File: config.mk
export PLATFORM = asap7
export DESIGN_NAME = kernel_ctrl_flat
export DESIGN_NICKNAME = d
export VERILOG_FILES = /design/src/rtl/kernel_ctrl_if.sv /design/src/rtl/kernel_ctrl.sv /design/src/flat_wrapper.sv
export SDC_FILE = /design/constraint.sdc
export NUM_CORES = 1
export LEC_CHECK = 0
export ABC_AREA = 1
export BUFFER_PORTS_ARGS = -buffer_cell BUFx2_ASAP7_75t_R
export CAP_MARGIN = 20
export CORE_MARGIN = 0.5
export CORE_UTILIZATION = 31
export CORNER = BC
export CTS_BUF_LIST = BUFx4_ASAP7_75t_R
export DETAILED_ROUTE_END_ITERATION = 12
export GPL_ROUTABILITY_DRIVEN = 0
export PLACE_DENSITY_LB_ADDON = 0.25
export SKIP_LAST_GASP = 1
export SLEW_MARGIN = 20
export SYNTH_ARGS = -nofsm -noshare
export SYNTH_HDL_FRONTEND = slang
export SYNTH_SLANG_ARGS = --single-unit
File: constraint.sdc
# times in ps, capacitances in fF
create_clock -name clk -period 700 [get_ports clk]
set_input_delay 70 -clock clk [delete_from_list [all_inputs] [get_ports clk]]
set_output_delay 70 -clock clk [all_outputs]
set_load 0.5 [all_outputs]
File: src/rtl/kernel_ctrl_if.sv
// Job descriptor handshake and configuration write bus for kernel_ctrl.
//   master: job issuer; drives the descriptor and job_val, observes job_rdy and the cfg bus.
//   slave : kernel_ctrl; accepts jobs and drives cfg_data/cfg_addr/cfg_valid.
interface kernel_ctrl_if #(
  parameter int unsigned CFG_DWIDTH = 32,
  parameter int unsigned CFG_AWIDTH = 5,
  parameter int unsigned MEM_AWIDTH = 16,
  parameter int unsigned PASS_WIDTH = 8
);

  logic [MEM_AWIDTH-1:0] job_wr_end;
  logic                  job_load;
  logic [MEM_AWIDTH-1:0] job_rd_start;
  logic [MEM_AWIDTH-1:0] job_rd_end;
  logic [PASS_WIDTH-1:0] job_passes;
  logic                  job_val;
  logic                  job_rdy;

  logic [CFG_DWIDTH-1:0] cfg_data;
  logic [CFG_AWIDTH-1:0] cfg_addr;
  logic                  cfg_valid;

  modport master (
    output job_wr_end, job_load, job_rd_start, job_rd_end, job_passes, job_val,
    input  job_rdy, cfg_data, cfg_addr, cfg_valid
  );

  modport slave (
    input  job_wr_end, job_load, job_rd_start, job_rd_end, job_passes, job_val,
    output job_rdy, cfg_data, cfg_addr, cfg_valid
  );

endinterface

File: src/rtl/kernel_ctrl.sv
// kernel_ctrl: sequences one kernel job -- optional kernel load (config write, then
// counting stream beats into memory words) followed by a number of read passes
// (config write of the read window, then counting consumed kernel words per pass).
//
// Ports:
//   clk          - clock, rising edge
//   rst          - asynchronous active-low reset
//   ker_str_beat - one accepted kernel stream beat (counted only in LOAD)
//   kernel_rdy   - one kernel word consumed (counted only in RUN)
//   bus          - kernel_ctrl_if.slave: job descriptor/handshake in, cfg writes out
//   busy         - job in progress
//   done         - single-cycle pulse at job completion
//   err          - single-cycle watchdog pulse
//
// Optional feature: define KERNEL_CTRL_TIMEOUT_EN to enable the LOAD/RUN watchdog
// (TIMEOUT cycles without a counted beat aborts the job with an err pulse).
// Without it, no watchdog logic exists and err is tied low.
module kernel_ctrl #(
  parameter int unsigned CFG_DWIDTH    = 32,
  parameter int unsigned CFG_AWIDTH    = 5,
  parameter int unsigned STR_KER_WIDTH = 64,
  parameter int unsigned KER_BUS_WIDTH = 1024,
  parameter int unsigned MEM_AWIDTH    = 16,
  parameter int unsigned PASS_WIDTH    = 8,
  parameter int unsigned TIMEOUT       = 4096,
  parameter int unsigned CFG_KER_WR    = 1,
  parameter int unsigned CFG_KER_RD    = 2
) (
  input  logic        clk,
  input  logic        rst,
  input  logic        ker_str_beat,
  input  logic        kernel_rdy,
  kernel_ctrl_if.slave bus,
  output logic        busy,
  output logic        done,
  output logic        err
);

  localparam int unsigned RATIO  = KER_BUS_WIDTH / STR_KER_WIDTH;
  localparam int unsigned BEAT_W = (RATIO > 1) ? $clog2(RATIO) : 1;
  localparam int unsigned CNT_W  = MEM_AWIDTH + 1;

  // Elaboration-time guard on parameter combinations the datapath cannot represent.
  if (((KER_BUS_WIDTH % STR_KER_WIDTH) != 0) || (TIMEOUT == 0) ||
      (MEM_AWIDTH > (CFG_DWIDTH / 2))) begin : g_bad_params
    $error("kernel_ctrl: unsupported parameter combination");
  end

  typedef enum logic [2:0] {
    IDLE   = 3'd0,
    CFG_WR = 3'd1,
    LOAD   = 3'd2,
    CFG_RD = 3'd3,
    RUN    = 3'd4,
    DONE   = 3'd5
  } state_t;

  state_t state_q, state_d;

  logic [MEM_AWIDTH-1:0] wr_end_q, rd_start_q, rd_end_q;
  logic [PASS_WIDTH-1:0] passes_q;
  logic [BEAT_W-1:0]     beat_cnt_q;
  logic [CNT_W-1:0]      word_cnt_q;
  logic [CNT_W-1:0]      run_cnt_q;

  logic                  accept, beat_in, rdy_in;
  logic                  word_done, load_done, run_done, timeout;
  logic [MEM_AWIDTH-1:0] run_last_idx;
  logic [PASS_WIDTH-1:0] passes_left;

  logic                  cfg_valid_d;
  logic [CFG_AWIDTH-1:0] cfg_addr_d;
  logic [CFG_DWIDTH-1:0] cfg_data_d;
  logic [MEM_AWIDTH-1:0] wr_end_src, rd_start_src, rd_end_src;

  // Count strobes; inputs outside their owning state are ignored.
  assign accept       = (state_q == IDLE) && bus.job_val;
  assign beat_in      = (state_q == LOAD) && ker_str_beat;
  assign rdy_in       = (state_q == RUN) && kernel_rdy;
  assign word_done    = beat_in && (beat_cnt_q == BEAT_W'(RATIO - 1));
  assign load_done    = word_done && (word_cnt_q == {1'b0, wr_end_q});
  // Modular difference gives the wrap-around window length minus one.
  assign run_last_idx = rd_end_q - rd_start_q;
  assign run_done     = rdy_in && (run_cnt_q == {1'b0, run_last_idx});
  assign passes_left  = passes_q - PASS_WIDTH'(1);

`ifdef KERNEL_CTRL_TIMEOUT_EN
  localparam int unsigned WD_W = $clog2(TIMEOUT + 1);

  logic [WD_W-1:0] wd_cnt_q;
  logic            wd_active;
  logic            err_q;

  assign wd_active = (state_q == LOAD) || (state_q == RUN);
  assign timeout   = wd_active && !beat_in && !rdy_in && (wd_cnt_q == WD_W'(TIMEOUT - 1));

  // Idle-cycle watchdog; restarts on every counted beat and outside LOAD/RUN.
  always_ff @(posedge clk or negedge rst) begin
    if (!rst) begin
      wd_cnt_q <= '0;
      err_q    <= 1'b0;
    end else begin
      err_q <= timeout;
      if (!wd_active || beat_in || rdy_in || timeout) begin
        wd_cnt_q <= '0;
      end else begin
        wd_cnt_q <= wd_cnt_q + WD_W'(1);
      end
    end
  end

  assign err = err_q;
`else
  assign timeout = 1'b0;
  assign err     = 1'b0;
`endif

  // Next state and next-cycle cfg bus contents.
  always_comb begin
    state_d      = state_q;
    cfg_valid_d  = 1'b0;
    cfg_addr_d   = '0;
    cfg_data_d   = '0;
    // In IDLE the descriptor registers are still being loaded, so use the live fields.
    wr_end_src   = (state_q == IDLE) ? bus.job_wr_end   : wr_end_q;
    rd_start_src = (state_q == IDLE) ? bus.job_rd_start : rd_start_q;
    rd_end_src   = (state_q == IDLE) ? bus.job_rd_end   : rd_end_q;

    unique case (state_q)
      IDLE: begin
        if (bus.job_val) begin
          if (bus.job_load) begin
            state_d = CFG_WR;
          end else if (bus.job_passes != '0) begin
            state_d = CFG_RD;
          end else begin
            state_d = DONE;
          end
        end
      end
      CFG_WR: state_d = LOAD;
      LOAD: begin
        if (timeout) begin
          state_d = IDLE;
        end else if (load_done) begin
          state_d = (passes_q != '0) ? CFG_RD : DONE;
        end
      end
      CFG_RD: state_d = RUN;
      RUN: begin
        if (timeout) begin
          state_d = IDLE;
        end else if (run_done) begin
          state_d = (passes_left != '0) ? CFG_RD : DONE;
        end
      end
      DONE:    state_d = IDLE;
      default: state_d = IDLE;
    endcase

    if (state_d == CFG_WR) begin
      cfg_valid_d                   = 1'b1;
      cfg_addr_d                    = CFG_AWIDTH'(CFG_KER_WR);
      cfg_data_d[MEM_AWIDTH-1:0]    = wr_end_src;
    end else if (state_d == CFG_RD) begin
      cfg_valid_d                   = 1'b1;
      cfg_addr_d                    = CFG_AWIDTH'(CFG_KER_RD);
      cfg_data_d[MEM_AWIDTH-1:0]    = rd_start_src;
      cfg_data_d[CFG_DWIDTH/2 +: MEM_AWIDTH] = rd_end_src;
    end
  end

  // State register and registered outputs (each a function of the next state).
  always_ff @(posedge clk or negedge rst) begin
    if (!rst) begin
      state_q       <= IDLE;
      bus.cfg_valid <= 1'b0;
      bus.cfg_addr  <= '0;
      bus.cfg_data  <= '0;
      bus.job_rdy   <= 1'b1;
      busy          <= 1'b0;
      done          <= 1'b0;
    end else begin
      state_q       <= state_d;
      bus.cfg_valid <= cfg_valid_d;
      bus.cfg_addr  <= cfg_addr_d;
      bus.cfg_data  <= cfg_data_d;
      bus.job_rdy   <= (state_d == IDLE);
      busy          <= (state_d != IDLE);
      done          <= (state_d == DONE);
    end
  end

  // Descriptor capture on job accept.
  always_ff @(posedge clk) begin
    if (accept) begin
      wr_end_q   <= bus.job_wr_end;
      rd_start_q <= bus.job_rd_start;
      rd_end_q   <= bus.job_rd_end;
    end
  end

  // Beat, word, read and pass counters; each restarts when its count completes.
  always_ff @(posedge clk or negedge rst) begin
    if (!rst) begin
      beat_cnt_q <= '0;
      word_cnt_q <= '0;
      run_cnt_q  <= '0;
      passes_q   <= '0;
    end else if (accept) begin
      beat_cnt_q <= '0;
      word_cnt_q <= '0;
      run_cnt_q  <= '0;
      passes_q   <= bus.job_passes;
    end else begin
      if (beat_in) begin
        beat_cnt_q <= word_done ? '0 : beat_cnt_q + BEAT_W'(1);
      end
      if (word_done) begin
        word_cnt_q <= load_done ? '0 : word_cnt_q + CNT_W'(1);
      end
      if (rdy_in) begin
        run_cnt_q <= run_done ? '0 : run_cnt_q + CNT_W'(1);
      end
      if (run_done) begin
        passes_q <= passes_left;
      end
    end
  end

endmodule

File: src/flat_wrapper.sv
// flat-port wrapper written by rule: the top's interface ports become plain ports
module kernel_ctrl_flat 
#(
  parameter int unsigned CFG_DWIDTH    = 32,
  parameter int unsigned CFG_AWIDTH    = 5,
  parameter int unsigned STR_KER_WIDTH = 64,
  parameter int unsigned KER_BUS_WIDTH = 1024,
  parameter int unsigned MEM_AWIDTH    = 16,
  parameter int unsigned PASS_WIDTH    = 8,
  parameter int unsigned TIMEOUT       = 4096,
  parameter int unsigned CFG_KER_WR    = 1,
  parameter int unsigned CFG_KER_RD    = 2
)
  (clk, rst, ker_str_beat, kernel_rdy, busy, done, err, bus_job_wr_end, bus_job_load, bus_job_rd_start, bus_job_rd_end, bus_job_passes, bus_job_val, bus_job_rdy, bus_cfg_data, bus_cfg_addr, bus_cfg_valid);
  kernel_ctrl_if #(.CFG_DWIDTH(CFG_DWIDTH), .CFG_AWIDTH(CFG_AWIDTH), .MEM_AWIDTH(MEM_AWIDTH), .PASS_WIDTH(PASS_WIDTH)) bus_i ();
  input  logic clk;
  input  logic rst;
  input  logic ker_str_beat;
  input  logic kernel_rdy;
  output logic busy;
  output logic done;
  output logic err;
  input wire logic [$bits(bus_i.job_wr_end)-1:0] bus_job_wr_end;
  input wire logic [$bits(bus_i.job_load)-1:0] bus_job_load;
  input wire logic [$bits(bus_i.job_rd_start)-1:0] bus_job_rd_start;
  input wire logic [$bits(bus_i.job_rd_end)-1:0] bus_job_rd_end;
  input wire logic [$bits(bus_i.job_passes)-1:0] bus_job_passes;
  input wire logic [$bits(bus_i.job_val)-1:0] bus_job_val;
  output wire logic [$bits(bus_i.job_rdy)-1:0] bus_job_rdy;
  output wire logic [$bits(bus_i.cfg_data)-1:0] bus_cfg_data;
  output wire logic [$bits(bus_i.cfg_addr)-1:0] bus_cfg_addr;
  output wire logic [$bits(bus_i.cfg_valid)-1:0] bus_cfg_valid;
  assign bus_i.job_wr_end = bus_job_wr_end;
  assign bus_i.job_load = bus_job_load;
  assign bus_i.job_rd_start = bus_job_rd_start;
  assign bus_i.job_rd_end = bus_job_rd_end;
  assign bus_i.job_passes = bus_job_passes;
  assign bus_i.job_val = bus_job_val;
  assign bus_job_rdy = bus_i.job_rdy;
  assign bus_cfg_data = bus_i.cfg_data;
  assign bus_cfg_addr = bus_i.cfg_addr;
  assign bus_cfg_valid = bus_i.cfg_valid;
  kernel_ctrl #(.CFG_DWIDTH(CFG_DWIDTH), .CFG_AWIDTH(CFG_AWIDTH), .STR_KER_WIDTH(STR_KER_WIDTH), .KER_BUS_WIDTH(KER_BUS_WIDTH), .MEM_AWIDTH(MEM_AWIDTH), .PASS_WIDTH(PASS_WIDTH), .TIMEOUT(TIMEOUT), .CFG_KER_WR(CFG_KER_WR), .CFG_KER_RD(CFG_KER_RD)) u_core (.clk(clk), .rst(rst), .ker_str_beat(ker_str_beat), .kernel_rdy(kernel_rdy), .bus(bus_i), .busy(busy), .done(done), .err(err));
endmodule
File: asap7_excerpts/config.mk
# From asap7/config.mk (excerpt)
# The design's config.mk overrides what is set with ?=.
export DONT_USE_CELLS          = *x1p*_ASAP7* *xp*_ASAP7*
export DONT_USE_CELLS          += SDF* ICG*
export IO_PLACER_H             ?= M4
export IO_PLACER_V             ?= M5
export PLACE_DENSITY ?= 0.60
export MIN_ROUTING_LAYER       ?= M2
export MIN_CLK_ROUTING_LAYER   ?= M4
export MAX_ROUTING_LAYER       ?= M7
File: asap7_excerpts/tech.lef
# From asap7/lef/asap7_tech_1x_201209.lef (excerpt)
LAYER M2
  TYPE ROUTING ;
  DIRECTION HORIZONTAL ;
  WIDTH 0.018 ;
  PITCH 0.045 0.036 ;
END M2
LAYER M3
  TYPE ROUTING ;
  DIRECTION VERTICAL ;
  PITCH 0.036 ;
  WIDTH 0.018 ;
END M3
LAYER M4
  TYPE ROUTING ;
  DIRECTION HORIZONTAL ;
  PITCH 0.048 ;
  WIDTH 0.024 ;
END M4
LAYER M5
  TYPE ROUTING ;
  DIRECTION VERTICAL ;
  PITCH 0.048 ;
  WIDTH 0.024 ;
END M5
LAYER M6
  TYPE ROUTING ;
  DIRECTION HORIZONTAL ;
  PITCH 0.064 ;
  WIDTH 0.032 ;
END M6
LAYER M7
  TYPE ROUTING ;
  DIRECTION VERTICAL ;
  PITCH 0.064 ;
  WIDTH 0.032 ;
  TYPE ROUTING ;
  DIRECTION VERTICAL ;
END M7
# From asap7/lef/asap7sc7p5t_28_R_1x_220121a.lef (excerpt)
SITE asap7sc7p5t
  CLASS CORE ;
  SIZE 0.054 BY 0.270 ;
END asap7sc7p5t
File: asap7_excerpts/setRC.tcl
# From asap7/setRC.tcl (excerpt)
# kohm/um and fF/um, for estimates until the routed wires are extracted.
set_layer_rc -layer M2 -resistance 4.62311E-02 -capacitance 1.84542E-01
set_layer_rc -layer M3 -resistance 3.63251E-02 -capacitance 1.53955E-01
set_layer_rc -layer M4 -resistance 2.03083E-02 -capacitance 1.89434E-01
set_layer_rc -layer M5 -resistance 1.93005E-02 -capacitance 1.71593E-01
set_layer_rc -layer M6 -resistance 1.18619E-02 -capacitance 1.76146E-01
set_layer_rc -layer M7 -resistance 1.25311E-02 -capacitance 1.47030E-01
set_wire_rc -signal -resistance 3.23151E-02 -capacitance 1.73323E-01
set_wire_rc -clock -resistance 5.13971E-02 -capacitance 1.44549E-01
File: asap7_excerpts/cells.lib
/* An excerpt, not the whole library; the values are those that the flow read. It holds, for a
   selection of cell families, the type with the most total area after synthesis (run 1). Some cells
   of the worst setup path after layout (run 1) are included. Delay tables are given for some arcs
   of that path, cut to the rows and columns near its slews and loads. Of an arc's conditions, only
   those that set its delay on the path are kept. Further tables are examples, with their first few
   index points only. Units and nominal conditions, the same in each file, are given once. Other
   cells, attributes and tables are omitted. */
/* asap7/lib/NLDM/asap7sc7p5t_AO_RVT_FF_nldm_211120.lib.gz */
library (asap7sc7p5t_AO_RVT_FF_nldm_211120) {
  delay_model : table_lookup;
  capacitive_load_unit (1,ff);
  leakage_power_unit : "1pW";
  time_unit : "1ps";
  voltage_unit : "1V";
  input_threshold_pct_fall : 50;
  input_threshold_pct_rise : 50;
  nom_temperature : 0;
  nom_voltage : 0.77;
  output_threshold_pct_fall : 50;
  output_threshold_pct_rise : 50;
  slew_lower_threshold_pct_fall : 10;
  slew_lower_threshold_pct_rise : 10;
  slew_upper_threshold_pct_fall : 90;
  slew_upper_threshold_pct_rise : 90;
  operating_conditions (PVT_0P77V_0C) {
    process : 1;
    temperature : 0;
    voltage : 0.77;
  }
  lu_table_template (delay_template_7x7_x1) {
    variable_1 : input_net_transition;
    variable_2 : total_output_net_capacitance;
  }
  cell (AO21x1_ASAP7_75t_R) {
    area : 0.08748;
    leakage_power () {
      value : 82.0151;
    }
    pin (Y) {
      direction : output;
      function : "(A1 * A2) + (B)";
    }
    pin (A1) {
      direction : input;
      capacitance : 0.620008;
    }
    pin (A2) {
      direction : input;
      capacitance : 0.634173;
    }
    pin (B) {
      direction : input;
      capacitance : 0.634463;
    }
  }
  cell (AOI21x1_ASAP7_75t_R) {
    area : 0.11664;
    pin (Y) {
      direction : output;
      function : "(!A1 * !B) + (!A2 * !B)";
      timing () {
        related_pin : "A2";
        timing_sense : negative_unate;
        timing_type : combinational;
        cell_rise (delay_template_7x7_x1) {
          index_1 ("10, 20, 40");
          index_2 ("11.52, 23.04");
          values ( \
            "36.3202, 65.4578", \
            "38.7732, 67.8957", \
            "43.594, 72.5818" \
          );
        }
      }
    }
    pin (A1) {
      direction : input;
      capacitance : 1.23979;
    }
    pin (A2) {
      direction : input;
      capacitance : 1.08977;
    }
    pin (B) {
      direction : input;
      capacitance : 1.24162;
    }
  }
}
/* asap7/lib/NLDM/asap7sc7p5t_OA_RVT_FF_nldm_211120.lib.gz */
library (asap7sc7p5t_OA_RVT_FF_nldm_211120) {
  lu_table_template (delay_template_7x7_x1) {
    variable_1 : input_net_transition;
    variable_2 : total_output_net_capacitance;
  }
  cell (OAI21x1_ASAP7_75t_R) {
    area : 0.11664;
    pin (Y) {
      direction : output;
      function : "(!A1 * !A2) + (!B)";
      timing () {
        related_pin : "B";
        timing_sense : negative_unate;
        timing_type : combinational;
        when : "(!A1 * A2)";
        cell_fall (delay_template_7x7_x1) {
          index_1 ("40, 80, 160");
          index_2 ("0.72, 1.44");
          values ( \
            "12.1052, 14.8063", \
            "15.1958, 18.5703", \
            "19.0765, 23.6156" \
          );
        }
      }
    }
    pin (A1) {
      direction : input;
      capacitance : 1.23921;
    }
    pin (A2) {
      direction : input;
      capacitance : 1.07892;
    }
    pin (B) {
      direction : input;
      capacitance : 1.37889;
    }
  }
}
/* asap7/lib/NLDM/asap7sc7p5t_SIMPLE_RVT_FF_nldm_211120.lib.gz */
library (asap7sc7p5t_SIMPLE_RVT_FF_nldm_250407) {
  lu_table_template (delay_template_7x7) {
    variable_1 : input_net_transition;
    variable_2 : total_output_net_capacitance;
  }
  power_lut_template (power_template_7x7) {
    variable_1 : input_transition_time;
    variable_2 : total_output_net_capacitance;
  }
  cell (NAND2x1_ASAP7_75t_R) {
    area : 0.08748;
    cell_leakage_power : 73.0228;
    leakage_power () {
      value : 73.0228;
    }
    pin (Y) {
      direction : output;
      function : "(!A) + (!B)";
    }
    pin (A) {
      direction : input;
      capacitance : 1.07898;
    }
    pin (B) {
      direction : input;
      capacitance : 1.08055;
    }
  }
  cell (NAND2x2_ASAP7_75t_R) {
    area : 0.1458;
    pin (Y) {
      direction : output;
      function : "(!A) + (!B)";
      timing () {
        related_pin : "B";
        timing_sense : negative_unate;
        timing_type : combinational;
        cell_fall (delay_template_7x7) {
          index_1 ("80, 160");
          index_2 ("23.04, 46.08, 92.16");
          values ( \
            "48.6971, 73.8867, 120.57", \
            "62.1803, 94.8745, 145.462" \
          );
        }
      }
    }
    pin (A) {
      direction : input;
      capacitance : 2.09909;
    }
    pin (B) {
      direction : input;
      capacitance : 2.22176;
    }
  }
  cell (NOR2x1_ASAP7_75t_R) {
    area : 0.08748;
    cell_leakage_power : 45.8729;
    leakage_power () {
      value : 45.8729;
    }
    pin (Y) {
      direction : output;
      function : "(!A * !B)";
      internal_power () {
        related_pin : "B";
        rise_power (power_template_7x7) {
          index_1 ("5, 10");
          index_2 ("0.72, 1.44, 2.88");
          values ( \
            "0.582777, 0.596245, 0.607077", \
            "0.567803, 0.578972, 0.593691" \
          );
        }
      }
    }
    pin (A) {
      direction : input;
      capacitance : 1.08944;
    }
    pin (B) {
      direction : input;
      capacitance : 1.10419;
    }
  }
  cell (XNOR2x2_ASAP7_75t_R) {
    area : 0.16038;
    pin (Y) {
      direction : output;
      function : "(A * B) + (!A * !B)";
      timing () {
        related_pin : "B";
        timing_sense : negative_unate;
        timing_type : combinational;
        when : "!A";
        cell_fall (delay_template_7x7) {
          index_1 ("10, 20, 40");
          index_2 ("1.44, 2.88");
          values ( \
            "25.7601, 28.3497", \
            "27.6704, 30.2613", \
            "30.3133, 32.8804" \
          );
        }
      }
    }
    pin (A) {
      direction : input;
      capacitance : 1.08224;
    }
    pin (B) {
      direction : input;
      capacitance : 1.01434;
    }
  }
  cell (XOR2x2_ASAP7_75t_R) {
    area : 0.16038;
    cell_leakage_power : 157.72;
    leakage_power () {
      value : 157.72;
    }
    pin (Y) {
      direction : output;
      function : "(A * !B) + (!A * B)";
    }
    pin (A) {
      direction : input;
      capacitance : 0.995826;
    }
    pin (B) {
      direction : input;
      capacitance : 1.08174;
    }
  }
}
/* asap7/lib/NLDM/asap7sc7p5t_SEQ_RVT_FF_nldm_220123.lib */
library (asap7sc7p5t_SEQ_RVT_FF_nldm_220123) {
  lu_table_template (delay_template_7x7) {
    variable_1 : input_net_transition;
    variable_2 : total_output_net_capacitance;
  }
  power_lut_template (passive_power_template_7x1) {
    variable_1 : input_transition_time;
  }
  cell (DFFASRHQNx1_ASAP7_75t_R) {
    area : 0.37908;
    leakage_power () {
      value : 190.671;
    }
    pin (QN) {
      direction : output;
      function : "IQN";
    }
    pin (CLK) {
      direction : input;
      capacitance : 0.503152;
      internal_power () {
        when : "(!D * !RESETN * !SETN * !QN)";
        rise_power (passive_power_template_7x1) {
          index_1 ("5, 10");
          values ( \
            "0.3345, 0.32966" \
          );
        }
      }
    }
    pin (D) {
      direction : input;
      capacitance : 0.623429;
    }
    pin (RESETN) {
      direction : input;
      capacitance : 0.802909;
    }
    pin (SETN) {
      direction : input;
      capacitance : 1.16446;
    }
    ff (IQN,IQNN) {
      clear : "!SETN";
      clocked_on : "CLK";
      next_state : "!D";
      preset : "!RESETN";
    }
  }
  cell (DFFHQNx1_ASAP7_75t_R) {
    area : 0.2916;
    pin (QN) {
      direction : output;
      function : "IQN";
      timing () {
        related_pin : "CLK";
        timing_sense : non_unate;
        timing_type : rising_edge;
        cell_rise (delay_template_7x7) {
          index_1 ("20, 40, 80");
          index_2 ("2.88, 5.76, 11.52");
          values ( \
            "46.6707, 55.7888, 71.7458", \
            "50.3807, 59.4977, 75.4545", \
            "55.2055, 64.3239, 80.2705" \
          );
        }
      }
    }
    pin (CLK) {
      direction : input;
      capacitance : 0.52201;
    }
    pin (D) {
      direction : input;
      capacitance : 0.62135;
    }
    ff (IQN,IQNN) {
      clocked_on : "CLK";
      next_state : "!D";
    }
  }
}
* Word-level counts from Yosys, hierarchy flattened
Cells that the tools add are included.
** Operators by class
- Reduce and logical (&&, ||, !) cells :: 16
- Eq/ne operators :: 10
- Muxes and demuxes :: 29
- Add/sub/neg operators :: 5
** Operators by type and width (count)
- 17-bit 2-to-1 mux :: 6
- 16-bit 2-to-1 mux :: 5
- 17-bit by 1-bit adder with 17-bit output, second input constant :: 2
- 17-bit by 16-bit == test with 1-bit output :: 2
- 32-bit 2-to-1 mux :: 1
- 8-bit nonzero test :: 3
- 3-bit 2-to-1 mux :: 7
- 8-bit 2-to-1 mux :: 2
- 16-bit subtractor :: 1
- 3-bit case mux with 5 select lines :: 1
- 4-bit 2-to-1 mux :: 3
- 3-bit by 2-bit == test with 1-bit output, second input constant :: 3
- 2-bit nonzero test :: 4
- 8-bit by 1-bit subtractor with 8-bit output, second input constant :: 1
- 3-bit by 1-bit == test with 1-bit output, second input constant :: 2
- 3-bit == test, second input constant :: 2
- 1-bit logical AND :: 6
- 3-bit logical NOT :: 2
- 5-bit 2-to-1 mux :: 1
- 4-bit by 1-bit adder with 4-bit output, second input constant :: 1
- 4-bit == test, second input constant :: 1
- 3-bit nonzero test :: 1
- 1-bit 2-to-1 mux :: 2
- 2-bit 2-to-1 mux :: 1
** Storage, ports and cells
- Output and inout bits :: 42
- Bits in registers :: 138
- Word-level logic and storage cells :: 74

* Logic depth before layout (Yosys ltp)
Gate-level depths: netlist (run 1).
- Depth in word-level cells :: 9
- Mapped depth :: 21
- Mapped depth without buffers :: 19

* Worst setup path before layout (run 1)
No wires, ideal clock.
- Path kind :: register to register
- Start point :: reg u_core.rd_start_q[0]
- End point :: reg, netlist name u_core.bus.cfg_data[10]
- Data arrival time :: 325.9 ps
- Setup time :: 15.0 ps
- Cell stages (with the launch flop) :: 21
- Path slack :: 359.1 ps
- Path buffers :: 3
- Clock period less this slack :: 340.9 ps
- Data required time :: 685.0 ps
- Cell sequence :: DFFHQNx1 -> BUFx2 -> INVx1 -> NAND2x1 -> FAx1 -> XNOR2x2 -> NAND2x1 -> NOR2x1 -> NAND3x1 -> NOR2x1 -> NAND2x1 -> NOR2x1 -> NAND3x1 -> NOR3x1 -> NAND2x1 -> OAI21x1 -> BUFx6f -> NOR2x2 -> NAND2x2 -> BUFx12f -> OAI21x1
** On the way
- Cells in the longest elaborated chain, start to end :: 8
- Elaborated cells on any way between the ends :: 9
** RTL lines
- from (decl) :: RTL line kernel_ctrl.sv:60 : logic [MEM_AWIDTH-1:0] wr_end_q, rd_start_q, rd_end_q;
- from (signal assigned) :: RTL line kernel_ctrl.sv:198 : rd_start_q <= bus.job_rd_start;
- 16-bit subtractor (*) :: RTL line kernel_ctrl.sv:83 : assign run_last_idx = rd_end_q - rd_start_q;
- 17-bit by 16-bit == test with 1-bit output (*) :: RTL line kernel_ctrl.sv:84 : assign run_done = rdy_in && (run_cnt_q == {1'b0, run_last_idx});
- 1-bit logical AND (*) :: RTL line kernel_ctrl.sv:84
- 3-bit 2-to-1 mux (*) :: RTL line kernel_ctrl.sv:153 : end else if (run_done) begin
- 3-bit case mux with 5 select lines (*) :: RTL line kernel_ctrl.sv:129 : unique case (state_q)
- 3-bit by 2-bit == test with 1-bit output :: RTL line kernel_ctrl.sv:165 : end else if (state_d == CFG_RD) begin
- 32-bit 2-to-1 mux :: RTL line kernel_ctrl.sv:165
- 16-bit 2-to-1 mux (*) :: RTL line kernel_ctrl.sv:161 : if (state_d == CFG_WR) begin
- via u_core.cfg_data_d[10] :: RTL line kernel_ctrl.sv:73 : logic [CFG_DWIDTH-1:0] cfg_data_d;
The timed path passes the listed nets; every way through them passes the cells marked *.
A chain may end at the register's enable or synchronous reset.

* Final worst setup path (run 1)
- Start point :: reg u_core.rd_start_q[0]
- End point :: reg, netlist name u_core.bus.cfg_data[14]
** On the way
- Cells in the longest elaborated chain, start to end :: 8
- Elaborated cells on any way between the ends :: 9
** RTL lines (RTL line)
- 16-bit subtractor (*) :: kernel_ctrl.sv:83
- 17-bit by 16-bit == test with 1-bit output (*) :: kernel_ctrl.sv:84
- 1-bit logical AND (*) :: kernel_ctrl.sv:84
- 3-bit 2-to-1 mux (*) :: kernel_ctrl.sv:153
- 3-bit case mux with 5 select lines (*) :: kernel_ctrl.sv:129
- 3-bit by 2-bit == test with 1-bit output :: kernel_ctrl.sv:165
- 32-bit 2-to-1 mux :: kernel_ctrl.sv:165
- 16-bit 2-to-1 mux (*) :: kernel_ctrl.sv:161
- via u_core.cfg_data_d[14] :: kernel_ctrl.sv:73
Marked as above.

* Cells and area after synthesis (run 1), for the excerpt's cell types
** Instances and area
- DFFASRHQNx1 :: count 87, area 32.980 um2
- DFFHQNx1 :: count 48, area 13.997 um2
- NOR2x1 :: count 138, area 12.072 um2
- AO21x1 :: count 98, area 8.573 um2
- NAND2x1 :: count 95, area 8.311 um2
- XOR2x2 :: count 50, area 8.019 um2
- OAI21x1 :: count 44, area 5.132 um2
- AOI21x1 :: count 29, area 3.383 um2
- XNOR2x2 :: count 16, area 2.566 um2
- NAND2x2 :: count 5, area 0.729 um2
- types not in the excerpt (31) :: count 430, area 36.188 um2
- all cells :: count 1040, area 131.949 um2

* Worst setup path after layout (run 1), arc by arc
Loads are pin plus wire capacitance. Wire resistance can move a delay away from a plain table lookup.
** Start of the path
- Path kind :: register to register
- Clock arrival at the launching flip-flop :: 57.8 ps
** Arcs
- DFFHQNx1 :: pins CLK->QN, edges rise->rise, input wire delay 0.0 ps, input slew 20.8 ps, fanout 5, output load 5.54 fF, cell delay 55.1 ps
- INVx1 :: pins A->Y, edges rise->fall, input wire delay 0.2 ps, input slew 41.7 ps, fanout 2, output load 1.96 fF, cell delay 15.2 ps
- NAND2x1 :: pins B->Y, edges fall->rise, input wire delay 0.1 ps, input slew 19.6 ps, fanout 1, output load 1.87 fF, cell delay 14.0 ps
- FAx1 :: pins CI->CON, edges rise->fall, input wire delay 0.2 ps, input slew 21.5 ps, fanout 2, output load 2.50 fF, cell delay 23.3 ps
- FAx1 :: pins CON->SN, edges fall->rise, input wire delay 0.0 ps, input slew 43.9 ps, fanout 1, output load 1.04 fF, cell delay 19.2 ps
- XNOR2x2 :: pins B->Y, edges rise->fall, input wire delay 0.1 ps, input slew 35.2 ps, fanout 1, output load 1.13 fF, cell delay 29.1 ps
- NAND2x1 :: pins B->Y, edges fall->rise, input wire delay 0.1 ps, input slew 8.2 ps, fanout 1, output load 1.07 fF, cell delay 8.2 ps
- NOR2x1 :: pins A->Y, edges rise->fall, input wire delay 0.0 ps, input slew 15.3 ps, fanout 1, output load 1.48 fF, cell delay 11.8 ps
- NAND3x1 :: pins A->Y, edges fall->rise, input wire delay 0.1 ps, input slew 13.2 ps, fanout 2, output load 2.49 fF, cell delay 14.7 ps
- NOR2x1 :: pins A->Y, edges rise->fall, input wire delay 0.2 ps, input slew 24.4 ps, fanout 1, output load 1.12 fF, cell delay 12.8 ps
- NAND2x1 :: pins B->Y, edges fall->rise, input wire delay 0.0 ps, input slew 13.5 ps, fanout 1, output load 1.16 fF, cell delay 10.0 ps
- NOR2x1 :: pins B->Y, edges rise->fall, input wire delay 0.1 ps, input slew 12.2 ps, fanout 1, output load 1.47 fF, cell delay 9.6 ps
- NAND3x1 :: pins A->Y, edges fall->rise, input wire delay 0.1 ps, input slew 12.0 ps, fanout 1, output load 1.69 fF, cell delay 12.1 ps
- NOR3x1 :: pins A->Y, edges rise->fall, input wire delay 0.2 ps, input slew 21.7 ps, fanout 2, output load 2.62 fF, cell delay 16.1 ps
- AOI21x1 :: pins A2->Y, edges fall->rise, input wire delay 0.4 ps, input slew 24.6 ps, fanout 12, output load 13.95 fF, cell delay 43.8 ps
- NAND2x2 :: pins B->Y, edges rise->fall, input wire delay 4.4 ps, input slew 112.4 ps, fanout 36, output load 41.00 fF, cell delay 60.8 ps
- NAND3x1 :: pins B->Y, edges fall->rise, input wire delay 32.3 ps, input slew 164.4 ps, fanout 1, output load 1.48 fF, cell delay 41.7 ps
- OAI21x1 :: pins B->Y, edges rise->fall, input wire delay 0.1 ps, input slew 41.3 ps, fanout 1, output load 0.69 fF, cell delay 12.1 ps
** At the end point
- Data arrival time :: 506.4 ps
- Data required time :: 751.2 ps
- Path slack :: 244.7 ps

==> flow_summary.json, run 1 <==
{
  "yosysUniqueCellTypes": 41,
  "synth_largest_area_cell": "DFFASRHQNx1",
  "finalWorstSetupSlack_ps": 245,
  "dp_hpwl_mm": 2.26,
  "crit_required_ps": 751,
  "dieArea_sq_um": 468,
  "clock.fmax_ghz": 2.20,
  "antenna_left": 0,
  "hold_path_class": "in2async",
  "root_buffer": "BUFx4",
  "status": "finished, final reports clean",
  "path_delay_family": "simple AND/OR/NAND/NOR gates",
  "p_leak_uw": 0.0772,
  "setup_viol": 0,
  "drc": 0,
  "critical_path_peak_fanout": 36,
  "die_h_um": 21.6,
  "cts_setup_buffers": 0,
  "num_vias": 8877,
  "syn_avg_cell_area_sq_um": 0.127,
  "cts.sinks": 135,
  "synth_top_area_share_pct": 25.0,
  "crit_buf_inv": 1,
  "hold_violations": 0,
  "rsz0062_at_grt": "false",
  "synth_common_cells": "INVx1, NOR2x1, AO21x1, NAND2x1, DFFASRHQNx1",
  "power_density_nw_per_um2": 14800,
  "critical_path_arrival_ps": 506,
  "critical_path.cell_chain": "INVx1 -> NAND2x1 -> FAx1 -> XNOR2x2 -> NAND2x1 -> NOR2x1 -> NAND3x1 -> NOR2x1 -> NAND2x1 -> NOR2x1 -> NAND3x1 -> NOR3x1 -> AOI21x1 -> NAND2x2 -> NAND3x1 -> OAI21x1",
  "cts_buffer_depth": 2,
  "synth-main-ff-cell": "DFFASRHQNx1",
  "ir_drop_mv": 5.25,
  "finalClockSkew_ps": 4.63,
  "via_per_inst": 6.53,
  "tns_ps": 0,
  "slew_violations": 0,
  "worst_pin_slew_ps": 297,
  "async_flop_share_pct": 64.4,
  "cpMaxStageDelayCell": "NAND2x2",
  "syn_area_sq_um": 132,
  "core_sq_um": 422,
  "fin_nets": 1258,
  "end_kind": "flip-flop",
  "diodes": 0,
  "holdBufCountCts": 0,
  "overflow": 0,
  "period_needed_ps": 455,
  "cts_resized": 0,
  "wl_per_cell_um": 2.14,
  "area_delta_synth_final_pct": 11.8,
  "yosysSeqAreaShare_pct": 35.6,
  "clkLatencyLatePin_ps": 59,
  "first_iter_violations": 237,
  "row_count": 76,
  "num_io_pins": 104,
  "slowest_delay_ps": 61,
  "cts.clk_slew.worst_paths_ps": 22,
  "yosysMostFrequentCell": "INVx1",
  "grt_pass1_wl_mm": 4.49,
  "synth_seq_cells": 135,
  "wl_mm": 2.92,
  "yosysWarnings": 1,
  "placed_area_sq_um": 143,
  "firstDrtPassIters": 3,
  "numCtsBuffers": 17,
  "grt_usage_pct": 7.83,
  "max_slew_margin_pct": 7.15,
  "place_ws_ps": 249,
  "fin_area_sq_um": 148,
  "finalPower_uw": 2180,
  "drive_above_1_share_pct": 23.1,
  "synth_area_leaders": "DFFASRHQNx1, DFFHQNx1, NOR2x1",
  "die_x_um": 21.6,
  "tritoncts": "done",
  "grt_max_degree": 133,
  "cts_htree_levels": 4,
  "max_cap_violations": 0,
  "min_period_over_period_pct": 65.0,
  "start_util_pct": 31.3,
  "critPathLaunchType": "flip-flop",
  "synth_cells": 1040,
  "io_buffers": 99,
  "grt_pass1_vias": 8287,
  "path_class": "reg2reg"
}
[worst register-to-register path: cells and delay by family (launching register included)]
| kind | cells | stage delay, ps |
|---|---|---|
| flops | 1 | 55 |
| xor+xnor | 1 | 29 |
| fa+ha+maj | 1 | 43 |
| buf+inv | 1 | 15 |
| simple gates | 11 | 250 |
| compound gates | 2 | 56 |
[layout by cell type (no fill, tap or decap), types with 44 or more instances in the layout]
master | netlist | final
NOR2x1 | 138 | 137
BUFx2 | 42 | 99
NAND2x1 | 95 | 95
DFFHQNx1 | 48 | 48
INVx1 | 150 | 150
AO21x1 | 98 | 98
XOR2x2 | 50 | 50
AND3x1 | 77 | 77
TIEHIx1 | 1 | 87
OAI21x1 | 44 | 44
DFFASRHQNx1 | 87 | 87
[metrics by stage]
step | instances | hold slack (ps) | utilization, %
global route | 1360 | 19.3 | 34.9
finish | 1360 | 23.9 | 34.9
floorplan | 1129 | 37.9 | -
detailed placement | 1328 | 39.3 | 33.9
CTS | 1360 | 21.2 | 34.9
global placement | 1328 | 39.1 | 33.9
[cells by family after synthesis]
| logic type | count (synthesis) | synth area share [%] |
|---|---|---|
| AO/OA/AOI/OAI | 232 | 18.6 |
| XOR/XNOR | 70 | 8.55 |
| adder cells (fa/ha/maj) | 2 | 0.254 |
| buffers and inverters | 212 | 8.88 |
| flip-flops | 135 | 35.6 |
| other | 2 | 0.0663 |
| AND/OR/NAND/NOR | 387 | 28.1 |
[worst paths after layout]
kind | startpoint | end | slack (ps) | cells past startpoint
max | u_core.rd_start_q[0]$_DFFE_PP_ | u_core.bus.cfg_data[14]$_DFF_PN0_ | 245 | 16
min | rst | u_core.bus.cfg_data[24]$_DFF_PN0_ | 24 | 1
max reg2reg | u_core.rd_start_q[0]$_DFFE_PP_ | u_core.bus.cfg_data[14]$_DFF_PN0_ | 245 | 16
min reg2reg | u_core.run_cnt_q[3]$_DFFE_PN0P_ | u_core.run_cnt_q[3]$_DFFE_PN0P_ | 39 | 1
max in group asynchronous | rst | u_core.run_cnt_q[5]$_DFFE_PN0P_ | 551 | 2
min in group clk | bus_job_rd_end[9] | u_core.rd_end_q[9]$_DFFE_PP_ | 25 | 2
[state kept, by name (all words and copies together) (netlist names)]
| name | count |
|---|---|
| u_core.passes_q | 8 |
| u_core.word_cnt_q | 17 |
| u_core.done | 1 |
| u_core.run_cnt_q | 17 |
| u_core.bus.cfg_addr | 2 |
| u_core.rd_end_q | 16 |
| u_core.wr_end_q | 16 |
| u_core.bus.cfg_data | 32 |
| u_core.bus.cfg_valid | 1 |
| u_core.busy | 1 |
| u_core.state_q | 3 |
| u_core.rd_start_q | 16 |
| u_core.bus.job_rdy | 1 |
| u_core.beat_cnt_q | 4 |
[area by class of cell]
class,count,area (sq um)
fillers,2137,275
inverters,156,6.91
flip-flops and latches,135,47.0
well taps,152,4.43
tie cells,91,3.98
clock inverters,15,2.65
repair buffers,103,7.63
clock buffers,17,1.74
multi-input cells,691,73.2
[metal layers]
| metal | part of all wire (%) | wire length [um] | global-route usage (%) | up-vias |
|---|---|---|---|---|
| M3 | 49 | 1440 | 15.7 | 284 |
| M1 | - | - | - | 3527 |
| M4 | 4.9 | 144 | 1.86 | 64 |
| M2 | 44 | 1280 | 19.0 | 5002 |
| M6 | 0 | 0 | 0 | 0 |
| M5 | 1.9 | 55 | 1.59 | 0 |
| M7 | 0 | 0 | 0 | - |
[report_power, final]
| group | internal, uW | switching (uW) | leakage [uW] |
|---|---|---|---|
| combinational | 631 | 823 | 0.0581 |
| sequential | 399 | 115 | 0.0165 |
| clock | 76.9 | 139 | 0.00263 |
| total | 1110 | 1080 | 0.0772 |
(Power assumes the default switching activity.)
==> inputs of run 2 (changes only) <==
- clock period: 700 -> 390 ps (I/O delays scaled with it)
==> run 2 against run 1 <==
Effect of this change: via count is 3.7% higher; sequential power rose by 78%; power grew 80%; first-iteration DRC count down 24%; combinational power up 82%; routed wire length rose by 2.5%; utilization is 0.73 points higher; fmax increased by 24%; critical endpoint is now u_core.bus.cfg_data[13]$_DFF_PN0_; largest power group unchanged; highest routed layer unchanged.
==> flow_summary.json, run 2 (synthesized netlist as in run 1, its figures left out) <==
{
  "first_iter_violations": 179,
  "area_delta_synth_final_pct": 14.1,
  "status": "finished, final reports clean",
  "io_buffers": 99,
  "cts_buffer_depth": 2,
  "worst_pin_slew_ps": 135,
  "dieArea_sq_um": 468,
  "grt_pass1_wl_mm": 4.53,
  "dp_hpwl_mm": 2.30,
  "cts.clk_slew.worst_paths_ps": 20,
  "min_period_over_period_pct": 93.8,
  "final_common_cell": "INVx1",
  "overflow": 0,
  "tritoncts": "done",
  "top_regs": "u_core.bus.cfg_data x32, u_core.run_cnt_q x17, u_core.word_cnt_q x17",
  "firstDrtPassIters": 6,
  "startpoint": "u_core.rd_end_q[0]$_DFFE_PP_",
  "min_from": "bus_job_passes[7]",
  "grt_max_degree": 133,
  "tns_ps": 0,
  "cts_setup_buffers": 0,
  "finalClockSkew_ps": 5.81,
  "timing.rr.start": "u_core.rd_end_q[0]$_DFFE_PP_",
  "drive_above_1_share_pct": 25.9,
  "diodes": 0,
  "critical_path_peak_fanout": 30,
  "hold_path_class": "in2reg",
  "num_io_pins": 104,
  "finalNonFillerCells": 1405,
  "grt_pass1_vias": 8502,
  "core_sq_um": 422,
  "cts.sinks": 135,
  "die_x_um": 21.6,
  "max_slew_margin_pct": 57.8,
  "die_h_um": 21.6,
  "final_cell_mix": "INVx1, NOR2x1, BUFx2",
  "clkLatencyLatePin_ps": 59,
  "ir_drop_mv": 7.60,
  "rsz0062_at_grt": "false",
  "largest_reg_flops": 32,
  "finalPower_uw": 3920,
  "period_needed_ps": 366,
  "max_cap_violations": 0,
  "critical_path_arrival_ps": 417,
  "dp_cells": 1338,
  "place_ws_ps": 35.9,
  "finalWorstSetupSlack_ps": 24.1,
  "clock.fmax_ghz": 2.73,
  "regMostFlops": "u_core.bus.cfg_data",
  "num_vias": 9202,
  "power_density_nw_per_um2": 26000,
  "slew_violations": 0,
  "antenna_left": 0,
  "critPathLaunchType": "flip-flop",
  "hold_violations": 0,
  "whs_ps": 4.78,
  "grt_usage_pct": 7.91,
  "drc": 0,
  "crit_required_ps": 441,
  "root_buffer": "BUFx4",
  "row_count": 76,
  "numCtsBuffers": 17,
  "wl_mm": 2.99,
  "cts_htree_levels": 4,
  "fin_nets": 1303,
  "via_per_inst": 6.55,
  "p_leak_uw": 0.0799,
  "start_util_pct": 31.3,
  "wl_per_cell_um": 2.13,
  "setup_viol": 0,
  "path_class": "reg2reg",
  "end_kind": "flip-flop"
}
[run 2: changes by cell type in the layout (fill, tap and decap cells not counted), sizes merged]
cell | before | now
INV | 166 | 168
BUF | 120 | 166
CKINVDC | 5 | 2
[run 2: stage by stage]
stage	util [%]	instance area, sq um
detailed placement	34.2	144
finish	35.7	151
floorplan	-	136
global route	35.7	151
global placement	34.2	144
CTS	35.4	149
[run 2: where the power goes]
| part | switching (uW) | internal [uW] |
|---|---|---|
| sequential | 200 | 716 |
| combinational | 1510 | 1130 |
| clock | 232 | 133 |
[run 2: area by class of cell]
type / instances / area [sq um]
fill: 2169 / 272
multi-input combinational: 691 / 73.2
sequential: 135 / 47.0
timing repair buffer: 148 / 11.6
inverter: 156 / 6.91
tap: 152 / 4.43
tie: 91 / 3.98
clock buffer: 18 / 1.84
clock inverter: 14 / 1.66
[run 2: final timing paths]
path | endpoint | slack (ps) | cells past startpoint
setup / recovery | u_core.bus.cfg_data[13]$_DFF_PN0_ | 24 | 16
hold / removal | u_core.passes_q[7]$_DFFE_PN0P_ | 5 | 3
setup reg to reg | u_core.bus.cfg_data[13]$_DFF_PN0_ | 24 | 16
hold reg to reg | u_core.run_cnt_q[3]$_DFFE_PN0P_ | 40 | 1
max in group asynchronous | u_core.passes_q[5]$_DFFE_PN0P_ | 288 | 4
min in group asynchronous | u_core.bus.cfg_data[11]$_DFF_PN0_ | 13 | 3
[run 2: per-layer routing]
| metal | wire (um) | global-route usage, % | part of all wire (%) | vias up |
|---|---|---|---|---|
| M1 | - | - | - | 3616 |
| M7 | 0 | 0 | 0 | - |
| M6 | 0 | 0 | 0 | 0 |
| M2 | 1270 | 19.0 | 42 | 5151 |
| M4 | 171 | 1.60 | 5.7 | 69 |
| M3 | 1490 | 16.1 | 50 | 366 |
| M5 | 57 | 1.77 | 1.9 | 0 |
[run 2: timing repair]
| item | 4_1_cts | 5_1_grt |
|---|---|---|
| endpoints found under the setup margin | 0 | 0 |
| resized for setup | 0 | 0 |
| hold endpoints to repair | 42 | 19 |
| hold buffers | 21 | 13 |
[run 2: critical path: stages, from the launching register on]
cell and delay, ps:
DFFHQNx1 49, NAND2x1 19, FAx1 41, XNOR2x2 29, NAND2x1 8, NOR2x1 12
NAND3x1 15, NOR2x1 13, NAND2x1 10, NOR2x1 10, NAND3x1 12, NOR3x1 15
NAND2x1 15, OAI21x1 28, BUFx6f 30, NAND3x1 23, OAI21x1 10
==> inputs of run 3 (changes only) <==
- BUFFER_PORTS_ARGS: -buffer_cell BUFx2_ASAP7_75t_R -> -buffer_cell BUFx4_ASAP7_75t_R
==> run 3 against run 2 <==
Effect of this change: via count decreased by 1.5%; combinational power about the same; worst hold slack got worse by 0.50 ps; first-iteration DRC count decreased by 22%; highest routed layer unchanged; global-route usage decreased by 0.098 points; sequential power about the same; sequential share of layout area decreased by 0.072 points; clock skew decreased by 1.3 ps; non-clock buffer count decreased by 22; fmax increased by 1.8%; worst setup slack improved by 6.6 ps; largest cell class unchanged; count of clock-buffer cells in the layout unchanged.
==> flow_summary.json, run 3 (synthesized netlist as in run 1, its figures left out) <==
{
  "finalClockSkew_ps": 4.46,
  "tritoncts": "done",
  "grt_pass1_vias": 8263,
  "via_per_inst": 6.56,
  "first_iter_violations": 139,
  "crit_required_ps": 440,
  "die_h_um": 21.6,
  "overflow": 0,
  "largest_reg_flops": 32,
  "slowest_delay_ps": 49,
  "finalWorstSetupSlack_ps": 30.7,
  "critical_path_arrival_ps": 409,
  "critical_path_peak_fanout": 27,
  "end_kind": "flip-flop",
  "cts_buffer_depth": 2,
  "rsz0062_at_grt": "false",
  "regMostFlops": "u_core.bus.cfg_data",
  "postLayoutCoreUtil_pct": 35.8,
  "fin_area_sq_um": 151,
  "num_vias": 9067,
  "cts_resized": 0,
  "clkLatencyLatePin_ps": 58,
  "grt_max_degree": 133,
  "wl_mm": 2.93,
  "placed_area_sq_um": 147,
  "area_delta_synth_final_pct": 14.4,
  "cts.sinks": 135,
  "path_delay_family": "simple AND/OR/NAND/NOR gates",
  "min_period_over_period_pct": 92.1,
  "firstDrtPassIters": 3,
  "ir_drop_mv": 8.17,
  "critPathLaunchType": "flip-flop",
  "core_sq_um": 422,
  "cts.clk_slew.worst_paths_ps": 21,
  "cp.depth": 16,
  "power_density_nw_per_um2": 26000,
  "drc": 0,
  "critical_path.cell_chain": "NAND2x1 -> FAx1 -> XNOR2x2 -> NAND2x1 -> NOR2x1 -> NAND3x1 -> NOR2x1 -> NAND2x1 -> NOR2x1 -> NAND3x1 -> NOR3x1 -> NAND2x1 -> OAI21x1 -> BUFx3 -> NAND3x1 -> OAI21x1",
  "fin_nets": 1281,
  "gr-usage-m3_pct": 15.9,
  "finalPower_uw": 3930,
  "r2r_cells": 16,
  "place_ws_ps": 40.6,
  "clock.fmax_ghz": 2.78,
  "row_count": 76,
  "dieArea_sq_um": 468,
  "hold_path_class": "in2async",
  "antenna_left": 0,
  "numCtsBuffers": 17,
  "busiest_layer": "M2",
  "max_slew_margin_pct": 15.6,
  "diodes": 0,
  "drive_above_1_share_pct": 24.5,
  "io_buffers": 99,
  "max_cap_violations": 0,
  "grt_usage_pct": 7.81,
  "tns_ps": 0,
  "root_buffer": "BUFx4",
  "die_x_um": 21.6,
  "top_regs": "u_core.bus.cfg_data x32, u_core.run_cnt_q x17, u_core.word_cnt_q x17",
  "status": "finished, final reports clean",
  "period_needed_ps": 359,
  "p_leak_uw": 0.0815,
  "holdBufCountCts": 13,
  "use_m2_pct": 18.9,
  "final_cell_mix": "INVx1, NOR2x1, BUFx4",
  "cpMaxStageDelayCell": "DFFHQNx1",
  "worst_pin_slew_ps": 270,
  "hold_violations": 0,
  "setup_viol": 0,
  "crit_buf_inv": 1,
  "wl_per_cell_um": 2.12,
  "start_util_pct": 31.3,
  "cpMostUsedCell": "NAND2x1",
  "slew_violations": 0,
  "final_common_cell": "INVx1",
  "cts_setup_buffers": 0,
  "num_io_pins": 104,
  "cts_htree_levels": 4,
  "m4_usage_pct": 1.94,
  "grt_pass1_wl_mm": 4.47,
  "path_class": "reg2reg",
  "dp_hpwl_mm": 2.29
}
run 3: cell types whose count changed in the layout (fill, tap and decap cells not counted), sizes merged:
| cell | change |
|---|---|
| BUF | -22 |
| CKINVDC | -1 |
run 3: report_power, final:
part / total, uW / switching, uW / internal [uW]
logic: 2670 / 1490 / 1180
registers: 916 / 199 / 717
clock network: 342 / 215 / 127
run 3: final cells by class:
type,count,area [sq um]
Clock inverter,13,1.21
Multi-Input combinational cell,691,73.2
Tie cell,91,3.98
Timing Repair Buffer,126,12.4
Clock buffer,18,1.84
Fill cell,2184,271
Tap cell,152,4.43
Inverter,156,6.91
Sequential cell,135,47.0
run 3: worst register-to-register path: stages (launching register included):
cell and delay, ps:
DFFHQNx1 49, NAND2x1 18, FAx1 40, XNOR2x2 29
NAND2x1 9, NOR2x1 12, NAND3x1 15, NOR2x1 13
NAND2x1 10, NOR2x1 10, NAND3x1 12, NOR3x1 15
NAND2x1 15, OAI21x1 15, BUFx3 31, NAND3x1 48
OAI21x1 11
run 3: path summary, 6_finish.rpt:
check,startpoint,to,slack [ps]
worst max register to register,u_core.rd_end_q[0]$_DFFE_PP_,u_core.bus.cfg_data[10]$_DFF_PN0_,31
worst min register to register,u_core.run_cnt_q[3]$_DFFE_PN0P_,u_core.run_cnt_q[3]$_DFFE_PN0P_,40
max in group asynchronous,rst,u_core.run_cnt_q[14]$_DFFE_PN0P_,280
worst max-delay path,u_core.rd_end_q[0]$_DFFE_PP_,u_core.bus.cfg_data[10]$_DFF_PN0_,31
min in group clk,bus_job_rd_end[12],u_core.rd_end_q[12]$_DFFE_PP_,9
worst min-delay path,rst,u_core.bus.cfg_data[12]$_DFF_PN0_,4
run 3: metal layers:
layer	up-vias	wire length [um]	part of all wire [%]
M3	361	1460	50
M6	0	0	0
M7	-	0	0
M2	5080	1270	43
M4	53	165	5.6
M5	0	37	1.3
M1	3573	-	-
run 3: per-stage QoR:
| stage | hold WS [ps] | instances |
|---|---|---|
| after floorplan | 13.2 | 1129 |
| final | 4.28 | 1382 |
| after CTS | 3.98 | 1382 |
| after global routing | 1.78 | 1382 |
| after global placement | 39.1 | 1338 |
| after detailed placement | 39.4 | 1338 |
